[config.mk]
export PLATFORM = ihp-sg13g2
export DESIGN_NAME = univ_shift_reg
export DESIGN_NICKNAME = d
export VERILOG_FILES = /design/src/rtl/usr_pkg.sv /design/src/rtl/usr_bit_cell.sv /design/src/rtl/univ_shift_reg.sv
export SDC_FILE = /design/constraint.sdc
export NUM_CORES = 1
export LEC_CHECK = 0
export ABC_AREA = 1
export BUFFER_PORTS_ARGS = -buffer_cell sg13g2_buf_2
export CORE_AREA = 24 24 87 90
export CTS_CLUSTER_SIZE = 6
export DETAILED_ROUTE_END_ITERATION = 16
export DIE_AREA = 0 0 111 114
export SETUP_SLACK_MARGIN = 0.15
export SYNTH_ARGS = -nofsm -noshare
export SYNTH_HDL_FRONTEND = slang
export SYNTH_SLANG_ARGS = --single-unit
[constraint.sdc]
create_clock -name Clock -period 0.8 [get_ports Clock]
set_input_delay 0.16 -clock Clock [delete_from_list [all_inputs] [get_ports Clock]]
set_output_delay 0.16 -clock Clock [all_outputs]
set_load 0.005 [all_outputs]
[src/rtl/usr_pkg.sv]
// Shared definitions for the universal shift register.
// Mode encodings and the shift-counter width helper.
package usr_pkg;

    localparam logic [1:0] MODE_HOLD = 2'b00;
    localparam logic [1:0] MODE_UP   = 2'b01;
    localparam logic [1:0] MODE_DN   = 2'b10;
    localparam logic [1:0] MODE_LOAD = 2'b11;

    // Bits needed to hold a count from 0 up to and including width.
    function automatic int cnt_width(input int width);
        return $clog2(width + 1);
    endfunction

endpackage

[src/rtl/usr_bit_cell.sv]
// One bit of the universal shift register: 4:1 next-state mux + DFF.
// Ports: Clock, Reset (sync, high), Enable, Mode, lo/hi neighbours, d, q.
module usr_bit_cell
    import usr_pkg::*;
(
    input  logic       Clock,
    input  logic       Reset,
    input  logic       Enable,
    input  logic [1:0] Mode,
    input  logic       lo,
    input  logic       hi,
    input  logic       d,
    output logic       q
);

    always_ff @(posedge Clock) begin
        if (Reset) begin
            q <= 1'b0;
        end else if (Enable) begin
            unique case (Mode)
                MODE_HOLD: q <= q;
                MODE_UP:   q <= lo;
                MODE_DN:   q <= hi;
                MODE_LOAD: q <= d;
            endcase
        end
    end

endmodule

[src/rtl/univ_shift_reg.sv]
// Parametrised universal shift register with saturating shift counter.
// Ports: Clock, Reset, Enable, Mode, SI_UP, SI_DN, D -> Q, SO_UP, SO_DN, ShiftCnt, Done.
module univ_shift_reg
    import usr_pkg::*;
#(
    parameter int WIDTH = 6
) (
    input  logic                          Clock,
    input  logic                          Reset,
    input  logic                          Enable,
    input  logic [1:0]                    Mode,
    input  logic                          SI_UP,
    input  logic                          SI_DN,
    input  logic [WIDTH-1:0]              D,
    output logic [WIDTH-1:0]              Q,
    output logic                          SO_UP,
    output logic                          SO_DN,
    output logic [cnt_width(WIDTH)-1:0]   ShiftCnt,
    output logic                          Done
);

    localparam int CW = cnt_width(WIDTH);
    localparam logic [CW-1:0] FULL = CW'(WIDTH);

    logic [WIDTH-1:0] q_r;
    logic [WIDTH-1:0] up_src;
    logic [WIDTH-1:0] dn_src;

    // Each bit's lower neighbour feeds it on shift up, upper on shift down;
    // the serial inputs stand in for the missing neighbours at the ends.
    assign up_src = {q_r[WIDTH-2:0], SI_UP};
    assign dn_src = {SI_DN, q_r[WIDTH-1:1]};

    for (genvar i = 0; i < WIDTH; i++) begin : g_bit
        usr_bit_cell u_cell (
            .Clock  (Clock),
            .Reset  (Reset),
            .Enable (Enable),
            .Mode   (Mode),
            .lo     (up_src[i]),
            .hi     (dn_src[i]),
            .d      (D[i]),
            .q      (q_r[i])
        );
    end

    assign Q     = q_r;
    assign SO_UP = q_r[WIDTH-1];
    assign SO_DN = q_r[0];

    // Done is updated alongside the count so it rises on the edge
    // that brings ShiftCnt to WIDTH, and stays up once saturated.
    always_ff @(posedge Clock) begin
        if (Reset) begin
            ShiftCnt <= '0;
            Done     <= 1'b0;
        end else if (Enable) begin
            unique case (Mode)
                MODE_HOLD: begin
                    ShiftCnt <= ShiftCnt;
                    Done     <= Done;
                end
                MODE_UP, MODE_DN: begin
                    if (ShiftCnt < FULL) begin
                        ShiftCnt <= ShiftCnt + 1'b1;
                    end
                    Done <= (ShiftCnt >= FULL - 1'b1);
                end
                MODE_LOAD: begin
                    ShiftCnt <= '0;
                    Done     <= 1'b0;
                end
            endcase
        end
    end

endmodule

---- Word level (Yosys, flattened, before mapping) ----
Index checks and enable logic that the tools add are counted.
storage, ports and cells
  input port bits ......................... 13
  bits in registers ....................... 10
  word-level logic and storage cells ...... 29
  output and inout bits ................... 12
cells by class
  $add $sub $neg .......................... 1
  magnitude comparators ................... 2
  muxes and demuxes ....................... 9
  eq/ne operators ......................... 4
  bitwise logic cells ..................... 1
  reduce and logical (&&, ||, !) cells .... 4
operators with widths
  cell                                           number
  case mux 1 bit (3 select lines)                6
  case mux 3 bit (2 select lines)                1
  == test 2 bit, second input constant           2
  adder 3 x 1 -> 3 bit, second input constant    1
  >= comparator 3 bit, second input constant     1
  < comparator 3 bit, second input constant      1
  2-to-1 mux 3 bit                               1
  AND reduction 3 bit                            1
  == test 2 x 1 -> 1 bit, second input constant  1
  zero test 2 bit                                1
  != test 2 bit, second input constant           1
  case mux 1 bit (2 select lines)                1
  AND reduction 2 bit                            1
  OR reduction 2 bit                             1
  inverter 1 bit                                 1

---- Longest topological paths before layout ----
Gate-level depths: netlist of run 1.
  depth in word-level cells ............... 4
  depth in mapped cells ................... 8

---- Cells and area by module ----
A second synthesis of run 1 with hierarchy kept.
second synthesis, totals
  cells, all modules ...................... 132
  area total of the unflattened synthesis .. 1,486.0 sq um
modules (own cells, without submodules)
  module          instances  area an instance (sq um)  cells each
  usr_bit_cell    6          161.5                     15
  univ_shift_reg  1          517.1                     42

---- Worst setup path before layout of run 1 ----
No wires, ideal clock.
  path type ............................... register to register
  from .................................... reg ShiftCnt[1]
  to ...................................... reg ShiftCnt[0]
  clock period less this slack ............ 0.661 ns
  buffers on the path ..................... 0
  stages on the path, launching flop included .. 6
  data required time ...................... 0.681 ns
  path slack .............................. 0.139 ns
  arrival ................................. 0.542 ns
  setup time .............................. 0.119 ns
  cells stage by stage .................... dfrbpq_1 -> nand4_1 -> nand2_2 -> nand2_1 -> nand2_1 -> nor2_2
between the ends
  cells in the longest elaborated chain, start to end .. 3
ends and longest elaborated chain
  item                           RTL line              text
  start, declared                univ_shift_reg.sv:18  output logic [cnt_width(WIDTH)-1:0] ShiftCnt,
  start signal, assigned         univ_shift_reg.sv:60  ShiftCnt <= ShiftCnt;
  start signal, assigned         univ_shift_reg.sv:65  ShiftCnt <= ShiftCnt + 1'b1;
  < comparator 3 bit             univ_shift_reg.sv:64  if (ShiftCnt < FULL) begin
  != test 2 bit (no line)        n/a
  AND reduction 3 bit (no line)  n/a
Every way passes these cells.
A chain may end at the register's enable or synchronous reset.

---- Final worst setup path of run 1 ----
Same ends and word-level chain as after synthesis.

==> flow_summary_export.csv, run 1 <==
group,metric,value,unit
critical_path,worstPathArrival,0.75,ns
pwr,powerDensity,668.8,mW/mm2
hold_path,hp-class,"input port to register",
route,wl_metal4,33,um
global_routing,antenna_found_initial,0,
floorplan,placementRows,16,
hold_path,min_from,"D[2]",
sta,max-slew-margin-rel,93.43,%
cts,clk_pin_slew,0.06,ns
finish,drive_gt1_share,39.86,%
sta,timing.final.crit_share,87.24,%
floorplan,coreArea,0.003803,mm2
cts,h-tree-depth,1,
critical_path,required,0.86,ns
critical_path,crit_type,"register to register",
critical_path,cp_max_fo,4,
floorplan,start_util,31.82,%
sta,clock.fmax,1.433,GHz
place,place_hpwl,2252,um
pwr,power,1.132,mW
global_routing,grt_max_degree,9,
global_routing,gr-total-overflow,0,
route,dr.pass1.iters,4,
route,antenna_left,0,
global_routing,grt_pass1_vias,646,
yosys,synth_cell_types,19,
yosys,netlist_instances,90,
place,io_buffers,24,
route,routed_wl,2751,um
cts,cts_tree,"done",
cts,numCtsBuffers,3,
route,wire_per_inst,19.93,um
status,status,"completed",
cts,root_buffer,"buf_2",
pwr,power_leakage,139.4,nW
finish,antennaDiodeCount,0,
route,viasPerCell,4.855,
critical_path,end_kind,"register",
sta,maxSlewViolCount,0,
route,top_layer,"Metal4",
global_routing,grt_pass1_wl,3938,um
finish,fin_nets,153,
floorplan,io-pin-count,25,
sta,worstMarginPinSlew,0.1648,ns
sta,whs,0.1687,ns
sta,setup_viol,0,
route,drc_errors,0,
place,gp_congestion,0.5193,
sta,fin_crit,0.6979,ns
sta,drv_fanout,0,
sta,hold_viol,0,
route,metal3WireLength,1226,um
job,maxCapViolCount,0,
yosys,seq_area_frac_synth,40.48,%
sta,rsz0062_at_grt,"true",
finish,n_fill_cell,254,
cts,clock_path_buffers,2,
finish,area_delta_synth_final,39.88,%
finish,multiInputGateArea,582.4,um2
global_routing,groute.usage.overall,2.917,%
yosys,syn_avg_cell_area,13.45,um2
cts,clock-sinks,10,
floorplan,taps,0,
finish,layout.area.seq,502.6,um2
floorplan,die_width,111,um
sta,fin_skew,0.002844,ns
yosys,synth_area,0.001210,mm2
cts,ctsHoldBuffers,0,
yosys,yosys_warnings,1,
floorplan,dieArea,0.01265,mm2
critical_path,crit_start,"ShiftCnt[1]",
yosys,ys_ff_latch,10,
route,drtIter0Drc,52,
route,via_count,670,
route,drt-metal2-wl,1491,um
floorplan,die_h,114,um
pwr,vdd_ir_drop_max,4.389,mV
critical_path,critPathLaunchType,"register",
cts,insertion_delay,0.16,ns
critical_path,r2r_start,"ShiftCnt[1]",
[final timing paths]
check	to	slack, ns	depth (start not counted)
hold reg to reg	Done	0.34	2
setup / recovery	ShiftCnt[0]	0.10	5
setup reg to reg	ShiftCnt[0]	0.10	5
hold / removal	g_bit[2].u_cell.q	0.17	3
[routing by layer]
layer   track usage [%]  vias to the layer above
Metal5                0                        -
Metal2            7.019                      281
Metal4                0                        0
Metal3            4.916                        8
Metal1                -                      381
[state kept, by name, indices dropped and copies added (netlist names)]
register / flops
g_bit.u_cell.q: 6
ShiftCnt: 3
Done: 1
[timing repair]
action,4_1_cts,5_1_grt
cloned,0,0
resized for setup,12,7
setup buffers,2,5
setup endpoints to repair,18,16
pin swaps,3,4
[critical path: stages (launching register included)]
cell      delay, ns
dfrbpq_2       0.21
nand4_1        0.17
nand2_2        0.09
nand2_1        0.06
nand2_1        0.05
nor2_2         0.03
[cells by family (layout without fill, tap and decap cells)]
logic type                Yosys count  after routing  share of synthesized area, %
and+or+nand+nor                    40             40                         27.14
AOI/OAI and AO/OA                  23             23                         17.24
buffers and inverters              15             54                         13.34
DFF                                10             10                         40.48
other                               1             10                        0.5997
xor gates and xnor gates            1              1                         1.199
[synthesized netlist by cell type]
master	count	area share, %
a21oi_1	14	10
buf_1	6	3.6
buf_16	1	3.7
dfrbpq_1	10	40
inv_1	4	1.8
inv_4	3	2.7
inv_8	1	1.5
nand2_1	25	15
nand2_2	3	2.7
nand2b_1	1	0.75
nand3_1	3	2.2
nand4_1	1	0.90
nor2_1	2	1.2
nor2_2	2	1.8
nor2b_1	2	1.5
nor2b_2	1	1.0
o21ai_1	9	6.7
tiehi	1	0.60
xor2_1	1	1.2
[through the flow]
step / cells / setup slack (ns) / TNS, ns / util [%] / cell area (um2)
2_1_floorplan: 99 / 0.1385 / 0 / - / 1283
3_3_place_gp: 128 / -0.04522 / -0.1892 / 40.12 / 1526
3_5_place_dp: 128 / -0.07267 / -0.4359 / 40.12 / 1526
4_1_cts: 133 / 0.09456 / 0 / 42.70 / 1624
5_1_grt: 138 / 0.04439 / 0 / 44.51 / 1693
6_report: 138 / 0.1021 / 0 / 44.51 / 1693
[layout by cell type (no fill, tap or decap)]
cell type  netlist  routed
tiehi            1      10
nand2_1         25      24
a21oi_2          0       5
inv_4            3       2
nand3_1          3       3
dfrbpq_2         0       7
nand2_2          3       4
nor2_1           2       2
inv_1            4       4
nor2b_2          1       1
nor2b_1          2       2
xor2_1           1       1
nor2_2           2       2
buf_2            0      27
a21oi_1         14       9
nand4_1          1       1
dfrbpq_1        10       3
buf_8            0       4
nand2b_1         1       1
buf_4            0       1
buf_1            6      14
inv_8            1       2
o21ai_1          9       9
[final cells by class]
class / count / area share, %
Multi-Input combinational cell: 64 / 34.41
Inverter: 8 / 4.716
Tie cell: 10 / 4.287
Clock buffer: 3 / 1.608
Timing Repair Buffer: 43 / 25.29
Sequential cell: 10 / 29.69
[report_power, final]
group	internal, mW	switching [mW]
Clock	0.0747	0.105
Combinational	0.109	0.106
Sequential	0.719	0.0192
Note: power is estimated with default switching activity, not from simulation.
==> inputs of run 2 (changes only) <==
Settings changed: CELL_PAD_IN_SITES_DETAIL_PLACEMENT from default to 0, CELL_PAD_IN_SITES_GLOBAL_PLACEMENT from default to 1, PLACE_DENSITY_LB_ADDON from default to 0.1.
==> flow_summary_export.csv, run 2 (synthesis gave the netlist of run 1 again) <==
group,metric,value,unit
finish,antennaDiodeCount,0,
global_routing,grt_pass1_wl,3974,um
route,wire_per_inst,19.70,um
pwr,p_switching,230.8,uW
pwr,pwr-share-clk,15.6,%
hold_path,hold_path_depth,3,
finish,n_fill_cell,256,
sta,fin_crit,0.7298,ns
route,via_count,649,
sta,hold_viol,0,
sta,fin_skew,0.0004874,ns
floorplan,coreArea,0.003803,mm2
place,place_ws,-0.05027,ns
cts,ctsHoldBuffers,0,
pwr,p_seq_share,64.5,%
critical_path,end_kind,"register",
cts,numCtsBuffers,3,
cts,clock_path_buffers,2,
hold_path,hp-class,"input port to register",
place,gp_congestion,0.4814,
status,status,"completed",
route,viasPerCell,4.636,
critical_path,reg2regPathDepth,5,
pwr,comb_power_share,19.9,%
sta,rsz0062_at_grt,"true",
pwr,power.share.switching,20.14,%
finish,drive_gt1_share,43.57,%
finish,top_register,"g_bit.u_cell.q",
critical_path,cp.depth,5,
pwr,power_leakage,137.1,nW
place,io_buffers,24,
route,antenna_left,0,
pwr,powerDensity,656.4,mW/mm2
global_routing,grt_max_degree,9,
sta,fin_ws,0.07018,ns
sta,drv_fanout,0,
cts,h-tree-depth,1,
floorplan,io-pin-count,25,
critical_path,crit_slowest_cell,"dfrbpq_2",
cts,insertion_delay,0.16,ns
floorplan,taps,0,
route,drc_errors,0,
place,place_hpwl,2206,um
route,routed_wl,2758,um
finish,largest_register_ffs,6,
global_routing,grt_pass1_vias,631,
pwr,vdd_ir_drop_max,4.219,mV
finish,layout_common_cells,"buf_2, nand2_1, buf_1",
sta,setup_tns,0,ns
critical_path,worstPathArrival,0.77,ns
critical_path,cp_max_fo,4,
floorplan,start_util,31.82,%
route,drtIter0Drc,47,
sta,clock.fmax,1.370,GHz
pwr,intPower,914.8,uW
critical_path,critPathLaunchType,"register",
floorplan,die_width,111,um
sta,setup_viol,0,
floorplan,placementRows,16,
global_routing,antenna_found_initial,0,
job,maxCapViolCount,0,
critical_path,required,0.84,ns
sta,timing.final.crit_share,91.23,%
cts,root_buffer,"buf_2",
finish,final_common_cell,"buf_2",
floorplan,die_h,114,um
global_routing,groute.usage.overall,2.966,%
global_routing,gr-total-overflow,0,
finish,stdcell_count,140,
critical_path,cpPeakStageDelay,0.21,ns
cts,clock-sinks,10,
finish,top_regs,"g_bit.u_cell.q: 6 flops, ShiftCnt: 3 flops, Done: 1 flops",
critical_path,path_cells,"nand4_1, nand2_2, buf_1, inv_2, a21oi_2",
finish,area_delta_synth_final,44.23,%
sta,maxSlewViolCount,0,
sta,worstMarginPinSlew,0.1630,ns
critical_path,path_buf_inv,2,
finish,fin_nets,155,
sta,max-slew-margin-rel,93.50,%
critical_path,crit_family,"simple AND/OR/NAND/NOR gates",
critical_path,crit_type,"register to register",
cts,cts_tree,"done",
route,dr.pass1.iters,4,
cts,clk_pin_slew,0.06,ns
floorplan,dieArea,0.01265,mm2
place,dp.cells,125,
run 2: changes by cell type in the layout (fill, tap and decap cells not counted), moves of 2 or more:
cell | before | now
nand2_1 | 24 | 22
a21oi_1 | 9 | 11
buf_8 | 4 | 6
nand2_2 | 4 | 6
inv_1 | 4 | 2
a21oi_2 | 5 | 3
inv_2 | 0 | 2
run 2: worst paths after layout:
check | from | end | slack (ns)
setup reg to reg | ShiftCnt[2] | ShiftCnt[1] | 0.07
setup / recovery | ShiftCnt[2] | ShiftCnt[1] | 0.07
hold / removal | D[4] | g_bit[4].u_cell.q | 0.17
hold reg to reg | Done | Done | 0.34
run 2: repair_timing:
item	in CTS	in global routing
setup buffers	4	8
endpoints found under the setup margin	16	20
gates resized for setup	8	14
pin swaps	6	6
run 2: power groups by stage:
stage | clock network [mW] | logic (mW) | registers [mW]
6_report | 0.178 | 0.229 | 0.739
2_1_floorplan | 0 | 0.109 | 0.737
3_3_place_gp | 0 | 0.189 | 0.743
3_5_place_dp | 0 | 0.188 | 0.743
5_1_grt | 0.212 | 0.254 | 0.739
4_1_cts | 0.194 | 0.191 | 0.736
run 2: through the flow:
stage	power, mW	utilization [%]	cell area [um2]	hold WS [ns]
6_report	1.146	45.90	1745	0.1673
5_1_grt	1.205	45.90	1745	0.1537
2_1_floorplan	0.8469	-	1283	0.2696
4_1_cts	1.122	42.03	1598	0.1581
3_5_place_dp	0.9311	39.93	1519	0.3301
3_3_place_gp	0.9322	39.93	1519	0.3261
run 2: worst min-delay path, stage by stage:
cell	delay, ns
buf_2	0.06
nand2_1	0.03
a21oi_1	0.05
run 2: final cells by class:
cell class	count	area, um2	share of cell area (%)
flip-flops and latches	10	504.4	28.90
tie cells	10	72.58	4.158
multi-input cells	64	582.4	33.37
inverters	8	83.46	4.782
clock buffers	3	27.22	1.559
repair buffers	45	475.4	27.23
run 2: routing by layer:
layer | vias to the layer above | part of all wire, % | wire length (um) | GRT usage [%]
Metal4 | 0 | 0.47 | 13 | 0
Metal2 | 259 | 60 | 1663 | 7.790
Metal3 | 4 | 39 | 1081 | 4.518
Metal5 | - | 0 | 0 | 0
Metal1 | 386 | - | - | -
==> inputs of run 3 (changes only) <==
Settings changed: CORE_AREA 24 24 87 90 to default, CORE_MARGIN from default to 24, CORE_UTILIZATION from default to 38, DIE_AREA 0 0 111 114 to default, SYNTH_HIERARCHICAL from default to 1.
==> flow_summary_export.csv, run 3 <==
group,metric,value,unit
finish,top_regs,"g_bit.u_cell/q: 6 flops, ShiftCnt: 3 flops, Done: 1 flops",
finish,top_register,"g_bit.u_cell/q",
finish,area_delta_synth_final,36.51,%
cts,clock-sinks,10,
cts,h-tree-depth,1,
finish,final_common_cell,"nand2_1",
route,wire_per_inst,17.49,um
route,metal3WireLength,1406,um
yosys,synth_cell_types,19,
route,drc_errors,0,
status,status,"completed",
route,drtIter0Drc,46,
job,maxCapViolCount,0,
sta,setup_viol,0,
floorplan,die_width,110.5,um
floorplan,dieArea,0.01222,mm2
yosys,synth_comb_area_leader,"simple AND/OR/NAND/NOR gates",
finish,largest_register_ffs,6,
yosys,synth_area_leaders,"dfrbpq_1, nand2_1, nand2_2",
yosys,synthFlopType,"dfrbpq_1",
sta,fin_skew,0.008934,ns
global_routing,grt_pass1_vias,857,
floorplan,taps,0,
route,drt-metal2-wl,1683,um
finish,antennaDiodeCount,0,
pwr,vdd_ir_drop_max,5.241,mV
cts,root_buffer,"buf_2",
floorplan,coreArea,0.003538,mm2
floorplan,start_util,42.00,%
global_routing,grt_max_degree,9,
yosys,synth_top_cells_by_count,"nand2_1, inv_1, dfrbpq_1, nor2_1",
finish,layout_common_cells,"nand2_1, buf_2, inv_1",
floorplan,placementRows,15,
pwr,power,1.230,mW
route,wl_metal4,23,um
yosys,synth.most_common_cell,"nand2_1",
critical_path,worstPathArrival,0.80,ns
sta,hold_viol,0,
critical_path,end_kind,"register",
yosys,netlist_instances,132,
sta,drv_fanout,0,
route,dr.pass1.iters,4,
pwr,power_leakage,103.4,nW
yosys,muxShareOfSynthArea,0,%
global_routing,antenna_found_initial,0,
route,via_count,814,
sta,rsz0062_at_grt,"true",
cts,insertion_delay,0.17,ns
place,place_hpwl,2488,um
yosys,synth_area,0.001486,mm2
yosys,synth-simple-area-share,38.10,%
yosys,synth-compound-area-share,12.58,%
sta,clock.fmax,1.358,GHz
global_routing,groute.usage.overall,3.657,%
cts,ctsHoldBuffers,0,
place,io_buffers,24,
yosys,synth_top_area_cell,"dfrbpq_1",
cts,clk_pin_slew,0.07,ns
sta,whs,0.2004,ns
sta,worstMarginPinSlew,0.1890,ns
critical_path,cp_max_fo,5,
sta,maxSlewViolCount,0,
finish,fin_nets,192,
floorplan,die_h,110.5,um
cts,numCtsBuffers,3,
route,routed_wl,3113,um
sta,setup_tns,0,ns
yosys,syn_avg_cell_area,11.26,um2
place,gp_congestion,0.5263,
sta,fin_crit,0.7365,ns
yosys,synth-xor-area-share,0.9768,%
sta,max-slew-margin-rel,92.46,%
yosys,ys_ff_latch,10,
floorplan,io-pin-count,25,
critical_path,critPathLaunchType,"register",
finish,drive_gt1_share,44.94,%
pwr,powerDensity,606.5,mW/mm2
sta,timing.final.crit_share,92.06,%
global_routing,gr-total-overflow,0,
critical_path,required,0.86,ns
cts,cts_tree,"done",
yosys,yosys_warnings,9,
global_routing,grt_pass1_wl,5011,um
yosys,synth_top_area_share,32.97,%
cts,clock_path_buffers,2,
route,antenna_left,0,
route,viasPerCell,4.573,
yosys,seq_area_frac_synth,32.97,%
critical_path,crit_type,"register to register",
hold_path,hp-class,"input port to register",
## run 3: cell types whose count changed after synthesis, sizes merged, moves of 5 or more
cell | before | now
nand2 | 28 | 45
nand3 | 3 | 9
inv | 8 | 26
buf | 7 | 2
nor2 | 4 | 11
a21oi | 14 | 8
tiehi | 1 | 7
## run 3: critical path: stages, from the launching register on
cell and delay, ns:
dfrbpq_2 0.22, nand4_1 0.18, nand2_2 0.09, inv_2 0.05, nor2_2 0.06, nor2_2 0.03
## run 3: per-layer routing
| metal | GRT usage, % | part of all wire [%] | up-vias |
|---|---|---|---|
| Metal5 | 0 | 0 | - |
| Metal4 | 0 | 0.74 | 0 |
| Metal3 | 6.125 | 45 | 12 |
| Metal2 | 8.794 | 54 | 319 |
| Metal1 | - | - | 483 |
## run 3: path summary, 6_finish.rpt
check,from,endpoint,slack (ns),depth (start not counted)
worst max-delay path,ShiftCnt[1],ShiftCnt[0],0.06,5
worst min-delay path,Enable,g_bit[3].u_cell/q,0.20,2
worst max register to register,ShiftCnt[1],ShiftCnt[0],0.06,5
worst min register to register,ShiftCnt[0],ShiftCnt[0],0.33,2
## run 3: what timing repair did
item / in CTS / in global routing
setup endpoints to repair: 9 / 20
pin swaps: 1 / 6
setup buffers: 5 / 1
cloned: 0 / 0
resized for setup: 7 / 11
## run 3: logic make-up after synthesis
kind of cell              after synthesis
and+or+nand+nor                        69
other                                   7
DFF                                    10
xor gates and xnor gates                1
buffers and inverters                  28
AOI/OAI and AO/OA                      17
## run 3: area by class of cell
| type | instances | area (um2) |
|---|---|---|
| fill | 231 | 1510 |
| timing repair buffer | 41 | 468.1 |
| multi-input combinational | 87 | 783.8 |
| tie | 10 | 72.58 |
| clock buffer | 4 | 34.47 |
| sequential | 10 | 506.2 |
| inverter | 26 | 163.3 |
## run 3: metrics by stage
step                      instance area, um2  instances  setup WS (ns)  utilization [%]
after global placement                  1871        168       -0.01089            52.87
after global routing                    2029        178        0.02535            57.33
after floorplan                         1510        135         0.1493                -
final                                   2029        178        0.06354            57.33
after detailed placement                1871        168       -0.03385            52.87
after CTS                               1963        177        0.08779            55.49
## run 3: power by group
| part | internal (mW) | total (mW) | switching, mW |
|---|---|---|---|
| registers | 0.720 | 0.738 | 0.0176 |
| logic | 0.140 | 0.281 | 0.141 |
| clock network | 0.0890 | 0.212 | 0.123 |
